--- config.mk ---
export PLATFORM = ihp-sg13g2
export DESIGN_NAME = apb_gpio_seq
export DESIGN_NICKNAME = d
export VERILOG_FILES = /design/src/rtl/apb_gpio_seq.sv
export SDC_FILE = /design/constraint.sdc
export NUM_CORES = 1
export LEC_CHECK = 0
export BUFFER_PORTS_ARGS = -buffer_cell sg13g2_buf_2
export CORE_ASPECT_RATIO = 0.7
export CORE_MARGIN = 30
export CORE_UTILIZATION = 40
export DETAILED_ROUTE_END_ITERATION = 12
export PLACE_DENSITY = 0.58
export SLEW_MARGIN = 10
export SYNTH_ARGS = -nofsm -noshare
export SYNTH_HDL_FRONTEND = slang
export SYNTH_SLANG_ARGS = --single-unit
export TNS_END_PERCENT = 5
--- constraint.sdc ---
create_clock -name HCLK -period 3.65 [get_ports HCLK]
set_input_delay 0.1825 -clock HCLK [delete_from_list [all_inputs] [get_ports HCLK]]
set_output_delay 0.1825 -clock HCLK [all_outputs]
set_load 0.05 [all_outputs]
--- src/rtl/apb_gpio_seq.sv ---
// APB-programmed GPIO pattern sequencer: a command FIFO of {data, hold} entries played onto seq_out.
// Optional macro GPIO_SEQ_LOOP_EN enables LOOP mode, which replays the stored entries until STOP.
module apb_gpio_seq #(
  parameter int APB_ADDR_WIDTH = 12,
  parameter int FIFO_DEPTH     = 4
) (
  input  logic                      HCLK,
  input  logic                      HRESETn,
  input  logic [APB_ADDR_WIDTH-1:0] PADDR,
  input  logic [31:0]               PWDATA,
  input  logic                      PWRITE,
  input  logic                      PSEL,
  input  logic                      PENABLE,
  output logic [31:0]               PRDATA,
  output logic                      PREADY,
  output logic                      PSLVERR,
  output logic [31:0]               seq_out,
  output logic                      seq_active,
  output logic                      seq_done
);
  localparam int AW = $clog2(FIFO_DEPTH);

  typedef enum logic [1:0] {IDLE, LOAD, HOLD} state_t;

  state_t        state;
  logic [47:0]   mem [FIFO_DEPTH];
  logic [AW-1:0] wptr, rptr, rd_idx;
  logic [AW:0]   level;
  logic [7:0]    level8;
  logic [15:0]   hold_val, cnt;
  logic [47:0]   head;
  logic [2:0]    addr;
  logic          wr, rd, ctrl_wr, start, stop, push, pop, push_ok, ovf_set;
  logic          empty, full, busy, overflow, loop;
  logic          unused_paddr;

  assign addr         = PADDR[4:2];
  assign unused_paddr = ^{PADDR[APB_ADDR_WIDTH-1:5], PADDR[1:0]};
  assign wr           = PSEL & PENABLE & PWRITE;
  assign rd           = PSEL & PENABLE & ~PWRITE;
  assign ctrl_wr      = wr && (addr == 3'd0);
  assign start        = ctrl_wr & PWDATA[0];
  assign stop         = ctrl_wr & PWDATA[1];
  assign push         = wr && (addr == 3'd3);

  assign empty  = (level == '0);
  assign full   = (level == (AW+1)'(FIFO_DEPTH));
  assign busy   = (state != IDLE);
  assign level8 = 8'(level);

  // In LOOP mode the head is only read; otherwise LOAD consumes it.
  assign pop     = (state == LOAD) && !stop && !loop;
  assign push_ok = push && !stop && (!full || pop);
  assign ovf_set = push && full && !pop;
  assign head    = mem[rd_idx];

  assign PREADY     = 1'b1;
  assign PSLVERR    = 1'b0;
  assign seq_active = busy;

`ifdef GPIO_SEQ_LOOP_EN
  logic [AW-1:0] lidx;

  always_ff @(posedge HCLK or negedge HRESETn) begin
    if (!HRESETn) begin
      loop <= 1'b0;
      lidx <= '0;
    end else begin
      if (ctrl_wr) loop <= PWDATA[2];
      if (stop || state == IDLE)
        lidx <= '0;
      else if (state == LOAD && loop)
        lidx <= ({1'b0, lidx} + (AW+1)'(1) == level) ? '0 : lidx + AW'(1);
    end
  end

  assign rd_idx = loop ? rptr + lidx : rptr;
`else
  assign loop   = 1'b0;
  assign rd_idx = rptr;
`endif

  always_ff @(posedge HCLK) begin
    if (push_ok) mem[wptr] <= {PWDATA, hold_val};
  end

  always_ff @(posedge HCLK or negedge HRESETn) begin
    if (!HRESETn) begin
      wptr     <= '0;
      rptr     <= '0;
      level    <= '0;
      overflow <= 1'b0;
      hold_val <= '0;
    end else begin
      if (wr && addr == 3'd2) hold_val <= PWDATA[15:0];
      // A new overflow in the same cycle as a STATUS read keeps the flag set.
      if (ovf_set)
        overflow <= 1'b1;
      else if (rd && addr == 3'd1)
        overflow <= 1'b0;
      if (stop) begin
        wptr  <= '0;
        rptr  <= '0;
        level <= '0;
      end else begin
        if (push_ok) wptr <= wptr + AW'(1);
        if (pop)     rptr <= rptr + AW'(1);
        case ({push_ok, pop})
          2'b10:   level <= level + (AW+1)'(1);
          2'b01:   level <= level - (AW+1)'(1);
          default: level <= level;
        endcase
      end
    end
  end

  always_ff @(posedge HCLK or negedge HRESETn) begin
    if (!HRESETn) begin
      state    <= IDLE;
      seq_out  <= '0;
      cnt      <= '0;
      seq_done <= 1'b0;
    end else begin
      seq_done <= 1'b0;
      case (state)
        IDLE: if (start && !stop && !empty) state <= LOAD;
        LOAD: begin
          if (stop) begin
            state <= IDLE;
          end else begin
            seq_out <= head[47:16];
            cnt     <= head[15:0];
            state   <= HOLD;
          end
        end
        HOLD: begin
          if (stop) begin
            state <= IDLE;
          end else if (cnt != 16'd0) begin
            cnt <= cnt - 16'd1;
          end else if (!empty) begin
            state <= LOAD;
          end else begin
            state    <= IDLE;
            seq_done <= 1'b1;
          end
        end
        default: state <= IDLE;
      endcase
    end
  end

  always_comb begin
    PRDATA = '0;
    case (addr)
      3'd0:    PRDATA = {29'b0, loop, 2'b0};
      3'd1:    PRDATA = {16'b0, level8, 4'b0, overflow, empty, full, busy};
      3'd2:    PRDATA = {16'b0, hold_val};
      3'd4:    PRDATA = seq_out;
      default: PRDATA = '0;
    endcase
  end
endmodule

==> flow_summary.json, run 1 <==
{
  "outcome": "finished clean",
  "setup_viol": 0,
  "cts_root_buf": "buf_16",
  "crit_fanout": 8,
  "crit_path_end_kind": "flop",
  "antenna_found_initial": 0,
  "synth_cells": 869,
  "grt_usage_pct": 6.084,
  "finalMaxSlewViolations": 0,
  "die_area_um2": 89640,
  "ys_top_cells_by_count": "dfrbpq_1 (267), mux2_1 (243), mux4_1 (48)",
  "drt_first_iter_violations": 207,
  "nWellTaps": 0,
  "num-nets-final": 1268,
  "avgViaCountPerCell": 6.073,
  "dp_slack_ps": 1312,
  "port_buffers": 105,
  "syn_area_um2": 22780,
  "drtAntennaViolNets": 0,
  "drv_cap": 0,
  "ir_worst_vdd_v": 0.006783,
  "clkTransAtPathRegs_ps": 20,
  "postCtsSetupRepairBufs": 0,
  "cellPowerDensity_nw_per_um2": 339.9,
  "critPathLaunchType": "flop",
  "cts_max_level": 3,
  "overflow": 0,
  "cp_data_required_time_ps": 3790,
  "crit_type": "reg -> reg",
  "final_hold_viol_count": 0,
  "finalCritPeriodShare_pct": 60.81,
  "ys.flop_type": "dfrbpq_1",
  "grt_pass1_wl_um": 63000,
  "ys_seq_area_share_pct": 57.43,
  "worstPathArrival_ps": 2360,
  "drc_errors": 0,
  "worstRegToRegCells": 7,
  "yosysTopAreaCell": "dfrbpq_1",
  "drv_fanout": 0,
  "finalPower_mw": 9.087,
  "worstHoldPathType": "in -> reg",
  "die_y_um": 259.7,
  "syn2layout_area_growth_pct": 17.38,
  "firstDrtPassIters": 4,
  "maxSlewHeadroom_pct": 67.68,
  "place.gp.congestion": 0.4949,
  "ys_top_cells_by_area": "dfrbpq_1 (57%), mux2_1 (19%), mux4_1 (8.0%)",
  "rsz0062_at_grt": "false",
  "hpwl_um": 31470,
  "clk_latency_ps": 260,
  "synth_top_area_share_pct": 57.43,
  "clock_skew_ps": 5.117,
  "min_path_cells": 2,
  "tightest_slew_ps": 810.4,
  "finalSetupTns_ps": 0,
  "n_antenna_cell": 0,
  "fmax_ghz": 0.4505,
  "num_vias": 7433,
  "fillers": 3055,
  "clk_path_buf_depth": 3,
  "core_area_um2": 55950,
  "synth.yosys.warnings": 1,
  "fin_ws_ps": 1430,
  "cts_sinks": 267,
  "grt_max_degree": 9,
  "syn_avg_cell_area_um2": 26.21,
  "wl_per_cell_um": 33.89,
  "io_pins": 117,
  "cts-buffers-inserted": 43,
  "synth-seq-cells": 267,
  "holdBufCountCts": 0,
  "synth_most_common_cell": "dfrbpq_1",
  "ctsResizeCount": 0,
  "die_x_um": 345.2,
  "first_global_vias": 8465,
  "power_leakage_nw": 2014,
  "period_needed_ps": 2220,
  "routed_wl_um": 41490,
  "start_util_pct": 40.71,
  "synth_cell_types": 37,
  "rows": 52,
  "tritoncts": "built",
  "drive_gt1_share_pct": 13.24
}
[placed cells by master, fill, tap and decap left out, drive strengths merged]
cell	synthesis	final
mux4	48	48
nand2b	6	6
nor4	9	9
and4	4	4
nand3	12	12
o21ai	37	37
nor2b	5	5
tiehi	1	193
or2	1	1
dfrbpq	267	267
buf	78	241
and3	1	1
a21o	6	6
a221oi	2	2
or4	1	1
nand4	11	11
xnor2	1	1
a22oi	18	18
and2	29	29
xor2	1	1
nand3b	4	4
nor2	22	22
a21oi	9	9
nand2	28	28
nor3	13	13
or3	1	1
mux2	243	243
tielo	1	1
inv	10	10
[path summary, 6_finish.rpt]
kind                       startpoint     endpoint  slack (ps)
min in group asynchronous     HRESETn     state[0]         190
min                        PWDATA[24]   mem[2][40]         130
min reg2reg                  overflow     overflow         290
max in group asynchronous     HRESETn  seq_out[21]        2600
max reg2reg                  state[0]   mem[0][32]        1430
max                          state[0]   mem[0][32]        1430
[critical path: stages (launching register included)]
cell	delay, ps
dfrbpq_1	230
nand2b_1	230
o21ai_1	370
nand4_1	350
buf_1	300
buf_1	260
buf_1	190
mux2_1	160
[layer usage]
layer   global-route usage (%)  vias to the layer above  wire length (um)
Metal1                       -                     3948                 -
Metal2                   13.10                     3449             20330
Metal3                   11.34                       36             20840
Metal4                       0                        0               309
Metal5                       0                        -                 0
[sequential cells by signal, indices dropped and copies added (netlist names)]
name	flops
state	2
cnt	16
hold_val	16
overflow	1
seq_done	1
mem	192
rd_idx	2
wptr	2
seq_out	32
level	3
[area by class of cell]
| type | instances | area, um2 | share of cell area (%) |
|---|---|---|---|
| Clock buffer | 50 | 2268 | 8.483 |
| Tie cell | 194 | 1408 | 5.266 |
| Timing Repair Buffer | 191 | 1580 | 5.911 |
| Multi-Input combinational cell | 512 | 8346 | 31.22 |
| Inverter | 10 | 54.43 | 0.2036 |
| Sequential cell | 267 | 13080 | 48.92 |
[kinds of logic after synthesis]
family                 Yosys count  share of synthesized area [%]
flip-flops                     267                          57.43
AO/OA/AOI/OAI                   72                          3.151
multiplexers                   291                          27.39
buffers and inverters           88                          5.871
XOR/XNOR                         2                         0.1275
other                            2                        0.06373
AND/OR/NAND/NOR                147                          5.974
[stage by stage]
stage / instance area, um2 / util [%] / instances / hold slack, ps
finish: 26740 / 47.79 / 1224 / 132.9
global route: 26740 / 47.79 / 1224 / 84.75
CTS: 26740 / 47.79 / 1224 / 89.50
detailed placement: 24470 / 43.73 / 1174 / 285.0
global placement: 24470 / 43.73 / 1174 / 290.6
floorplan: 24170 / - / 1061 / 262.6
[where the power goes]
group	total, mW	switching [mW]	internal (mW)
Combinational	1.43	0.598	0.832
Clock	2.92	0.931	1.99
Sequential	4.73	0.227	4.51
Total	9.09	1.76	7.33
(Power assumes the default switching activity.)
==> inputs of run 2 (changes only) <==
- PLACE_DENSITY: 0.58 -> 0.6
- clock period: 3.65 -> 1.9 ns (I/O delays scaled with it)
==> flow_summary.json, run 2 (synthesis gave the netlist of run 1 again) <==
{
  "wl_metal2_um": 20100,
  "cts_sinks": 267,
  "wl_metal4_um": 609,
  "cpPeakStageDelay_ps": 360,
  "worstPathArrival_ps": 1810,
  "core_area_um2": 55950,
  "die_area_um2": 89640,
  "cp-startpoint": "level[0]",
  "nWellTaps": 0,
  "syn2layout_area_growth_pct": 18.75,
  "finalSetupTns_ps": 0,
  "cts_max_level": 3,
  "clk_path_buf_depth": 3,
  "drtAntennaViolNets": 0,
  "overflow": 0,
  "cts_root_buf": "buf_16",
  "die_x_um": 345.2,
  "cp_cell_sequence": "nor2_1 > and2_1 > o21ai_1 > nand4_1 > buf_2 > buf_1 > mux2_1",
  "ff_latch_area_um2": 13080,
  "firstDrtPassIters": 4,
  "start_util_pct": 40.71,
  "setup_viol": 0,
  "drc_errors": 0,
  "grtUsagemetal4_pct": 0.09805,
  "multiInputGateArea_um2": 8346,
  "drive_gt1_share_pct": 14.68,
  "wl_per_cell_um": 33.06,
  "globalRoutemetal2Util_pct": 12.91,
  "tightest_slew_ps": 395.4,
  "power_leakage_nw": 2002,
  "min_from": "PWDATA[26]",
  "drv_fanout": 0,
  "grt_pass1_wl_um": 62340,
  "worstHoldPathType": "in -> reg",
  "top_regs": "mem x192, seq_out x32",
  "final_common_cell": "dfrbpq_1",
  "first_global_vias": 8398,
  "maxSlewHeadroom_pct": 84.23,
  "period_needed_ps": 1670,
  "ctsResizeCount": 0,
  "top_register": "mem",
  "num-nets-final": 1297,
  "num_vias": 7485,
  "final_cell_mix": "dfrbpq_1 (267), mux2_1 (243), tiehi (193)",
  "holdBufCountCts": 0,
  "ir_worst_vdd_v": 0.01820,
  "antenna_found_initial": 0,
  "cts-buffers-inserted": 43,
  "io_pins": 117,
  "crit_fanout": 8,
  "cpMaxStageDelayCell": "nand4_1",
  "rsz0062_at_grt": "false",
  "hpwl_um": 31450,
  "grt_usage_pct": 6.025,
  "grt-busiest-layer": "Metal2",
  "crit_type": "reg -> reg",
  "routed_wl_um": 41420,
  "avgViaCountPerCell": 5.974,
  "cp_data_required_time_ps": 2040,
  "critPathLaunchType": "flop",
  "metal3_length_um": 20710,
  "clkTransAtPathRegs_ps": 30,
  "n_antenna_cell": 0,
  "outcome": "finished clean",
  "r2r_start": "level[0]",
  "die_y_um": 259.7,
  "rows": 52,
  "drv_cap": 0,
  "port_buffers": 105,
  "fmax_ghz": 0.5989,
  "grt_max_degree": 9,
  "final_hold_viol_count": 0,
  "place.gp.congestion": 0.5217,
  "tritoncts": "built",
  "drt_first_iter_violations": 244,
  "clock_skew_ps": 10.84,
  "cellPowerDensity_nw_per_um2": 647.6,
  "clk_latency_ps": 270,
  "finalPower_mw": 17.52,
  "finalCritPeriodShare_pct": 87.89,
  "postCtsSetupRepairBufs": 0,
  "crit_path_end_kind": "flop",
  "fillers": 3027,
  "finalMaxSlewViolations": 0,
  "use_metal3_pct": 11.20,
  "min_path_cells": 2,
  "worstRegToRegCells": 7,
  "largest_register_ffs": 192
}
-- run 2: cell types whose count changed in the layout (fill, tap and decap cells not counted), sizes merged --
| cell | before | now |
|---|---|---|
| buf | 241 | 270 |
-- run 2: cell type report --
cell class,count,share of cell area (%)
inverters,10,0.2012
tie cells,194,5.205
multi-input cells,512,30.86
repair buffers,220,6.996
flip-flops and latches,267,48.36
clock buffers,50,8.385
-- run 2: worst paths after layout --
| path | slack [ps] | to |
|---|---|---|
| setup reg to reg | 230 | mem[2][12] |
| max in group asynchronous | 1180 | hold_val[7] |
| setup / recovery | 230 | mem[2][12] |
| hold / removal | 50 | mem[0][42] |
| min in group asynchronous | 120 | rd_idx[0] |
| hold reg to reg | 290 | overflow |
-- run 2: stage by stage --
stage	instance area [um2]	instances	worst slack, ps	hold WS, ps	utilization [%]
3_5_place_dp	24780	1203	107.6	282.5	44.29
5_1_grt	27050	1253	66.88	2.988	48.35
6_report	27050	1253	230.2	51.93	48.35
4_1_cts	27050	1253	194.8	5.397	48.35
2_1_floorplan	24170	1061	645.5	192.0	-
3_3_place_gp	24780	1203	136.6	286.7	44.29
-- run 2: critical path, delay by kind of cell, from the launching register on --
kind                   cells  cell delay, ps
multiplexers               1             160
flip-flops                 1             270
AND/OR/NAND/NOR            3             570
AO/OA/AOI/OAI              1             130
buffers and inverters      2             410
-- run 2: where the power goes --
group          internal, mW  switching [mW]
logic                  1.64            1.19
clock network          3.82            1.77
registers              8.66           0.431
-- run 2: routing by layer --
| metal | part of all wire, % | vias to the layer above |
|---|---|---|
| Metal5 | 0 | - |
| Metal4 | 1.5 | 0 |
| Metal3 | 50 | 60 |
| Metal2 | 49 | 3420 |
| Metal1 | - | 4005 |
==> inputs of run 3 (changes only) <==
- ABC_AREA: not set -> 1
==> flow_summary.json, run 3 <==
{
  "cpPeakStageDelay_ps": 200,
  "postCtsSetupRepairBufs": 0,
  "drtAntennaViolNets": 0,
  "whs_ps": 71.60,
  "cts_root_buf": "buf_16",
  "drv_cap": 0,
  "overflow": 0,
  "synth_comb_area_leader": "compound AO/OA/AOI/OAI gates",
  "clk_path_buf_depth": 3,
  "synthXorXnorAreaFrac_pct": 0.2506,
  "yosysTopAreaCell": "dfrbpq_1",
  "synth_most_common_cell": "o21ai_1",
  "drc_errors": 0,
  "clock_skew_ps": 6.026,
  "synth_cells": 1468,
  "top_regs": "mem x192, seq_out x32",
  "final_util_pct": 48.41,
  "ys_top_cells_by_count": "o21ai_1 (359), nand2_1 (294), dfrbpq_1 (267)",
  "cts-buffers-inserted": 43,
  "drv_fanout": 0,
  "synth_cell_types": 30,
  "avgViaCountPerCell": 5.455,
  "grt_usage_pct": 6.426,
  "crit_fanout": 8,
  "ys_seq_area_share_pct": 56.47,
  "tritoncts": "built",
  "ys_top_cells_by_area": "dfrbpq_1 (56%), o21ai_1 (14%), nand2_1 (9.2%)",
  "critPathBufInv": 2,
  "ir_worst_vdd_v": 0.01581,
  "final_common_cell": "o21ai_1",
  "syn_avg_cell_area_um2": 15.78,
  "final_hold_viol_count": 0,
  "nWellTaps": 0,
  "place.gp.congestion": 0.5391,
  "core_area_um2": 57510,
  "holdBufCountCts": 0,
  "finalMaxSlewViolations": 0,
  "worstHoldPathType": "in -> reg",
  "r2r-end": "cnt[11]",
  "yosys.area_share.simple_pct": 15.14,
  "io_pins": 117,
  "largest_register_ffs": 192,
  "fin_cells": 1883,
  "outcome": "finished clean",
  "num-nets-final": 1927,
  "grt_max_degree": 9,
  "fillers": 3468,
  "grt_pass1_wl_um": 70160,
  "rows": 53,
  "dp.cells": 1833,
  "hpwl_um": 35090,
  "maxSlewHeadroom_pct": 81.09,
  "start_util_pct": 40.28,
  "crit_type": "reg -> reg",
  "wl_per_cell_um": 23.86,
  "min_from": "PWDATA[19]",
  "clk_latency_ps": 270,
  "synth.yosys.warnings": 1,
  "worstRegToRegCells": 12,
  "period_needed_ps": 1659,
  "r2r_slack_ps": 240,
  "tightest_slew_ps": 474.0,
  "hold_end": "mem[3][35]",
  "syn_area_um2": 23160,
  "cpLargestDelayFamily": "simple AND/OR/NAND/NOR gates",
  "routed_wl_um": 44940,
  "n_antenna_cell": 0,
  "ys.flop_type": "dfrbpq_1",
  "num_vias": 10270,
  "antenna_found_initial": 0,
  "crit_path_end_kind": "flop",
  "r2r_start": "cnt[0]",
  "ctsResizeCount": 0,
  "finalPower_mw": 19.47,
  "final_cell_mix": "o21ai_1 (359), nand2_1 (294), dfrbpq_1 (267)",
  "top_register": "mem",
  "die_x_um": 347.6,
  "drt_first_iter_violations": 390,
  "cts_max_level": 3,
  "drive_gt1_share_pct": 9.878,
  "cts_sinks": 267,
  "cellPowerDensity_nw_per_um2": 699.5,
  "finalSetupTns_ps": 0,
  "die_y_um": 261.3,
  "rsz0062_at_grt": "false",
  "port_buffers": 105,
  "cp_cell_sequence": "nor2_2 > nand4_1 > nor3_2 > nand4_1 > nor3_2 > nand3_1 > nand2_2 > nand2_2 > inv_2 > buf_4 > nand2_1 > o21ai_1",
  "cpMaxStageDelayCell": "dfrbpq_1",
  "muxShareOfSynthArea_pct": 0.6266,
  "min_path_cells": 3,
  "clkTransAtPathRegs_ps": 20,
  "cp_data_required_time_ps": 2030,
  "critPathLaunchType": "flop",
  "syn2layout_area_growth_pct": 20.18,
  "synth_compound_area_share_pct": 18.28,
  "firstDrtPassIters": 4,
  "first_global_vias": 10820,
  "finalCritPeriodShare_pct": 87.31,
  "setup_viol": 0,
  "synth-seq-cells": 267,
  "die_area_um2": 90850,
  "fmax_ghz": 0.6028,
  "power_leakage_nw": 1983,
  "worstPathArrival_ps": 1790,
  "synth_top_area_share_pct": 56.47
}
run 3: metrics by stage:
stage               instance area (um2)  worst slack [ps]
detailed placement                25570             38.24
floorplan                         24560             340.5
global route                      27840             23.57
finish                            27840             241.2
global placement                  25570             88.16
CTS                               27840             215.0
run 3: cell type report:
class	instances	area [um2]	share of cell area [%]
tie cells	194	1408	5.058
flip-flops and latches	267	13080	46.99
repair buffers	275	2257	8.108
multi-input cells	936	7945	28.54
inverters	161	880.0	3.161
clock buffers	50	2268	8.147
run 3: worst register-to-register path, delay by kind of cell, from the launching register on:
kind / cells / stage delay, ps
AO/OA/AOI/OAI: 1 / 40
buffers and inverters: 2 / 240
flip-flops: 1 / 200
AND/OR/NAND/NOR: 9 / 1070
run 3: cells by family after synthesis:
logic type / count (synthesis)
compound gates: 465
simple gates: 459
flops: 267
buf+inv: 263
mux: 8
xor+xnor: 4
other cells: 2
run 3: worst max path at each step:
stage | slack, ps | to | start | depth (start not counted)
final | 240 | cnt[11] | cnt[0] | 12
after global routing | 20 | cnt[11] | cnt[0] | 12
after CTS | 210 | cnt[12] | cnt[0] | 12
after detailed placement | 40 | mem[1][29] | PSEL | 15
after global placement | 90 | mem[3][36] | PSEL | 11
after floorplan | 340 | cnt[9] | cnt[0] | 13
run 3: report_power, final:
part | switching [mW] | internal [mW]
sequential | 0.398 | 9.05
combinational | 3.03 | 1.38
clock | 1.79 | 3.82
run 3: layer usage:
layer	routed length (um)	track usage, %	up-vias
Metal1	-	-	5611
Metal2	21500	13.63	4581
Metal3	23080	12.16	78
Metal4	336	0	2
Metal5	18	0	-
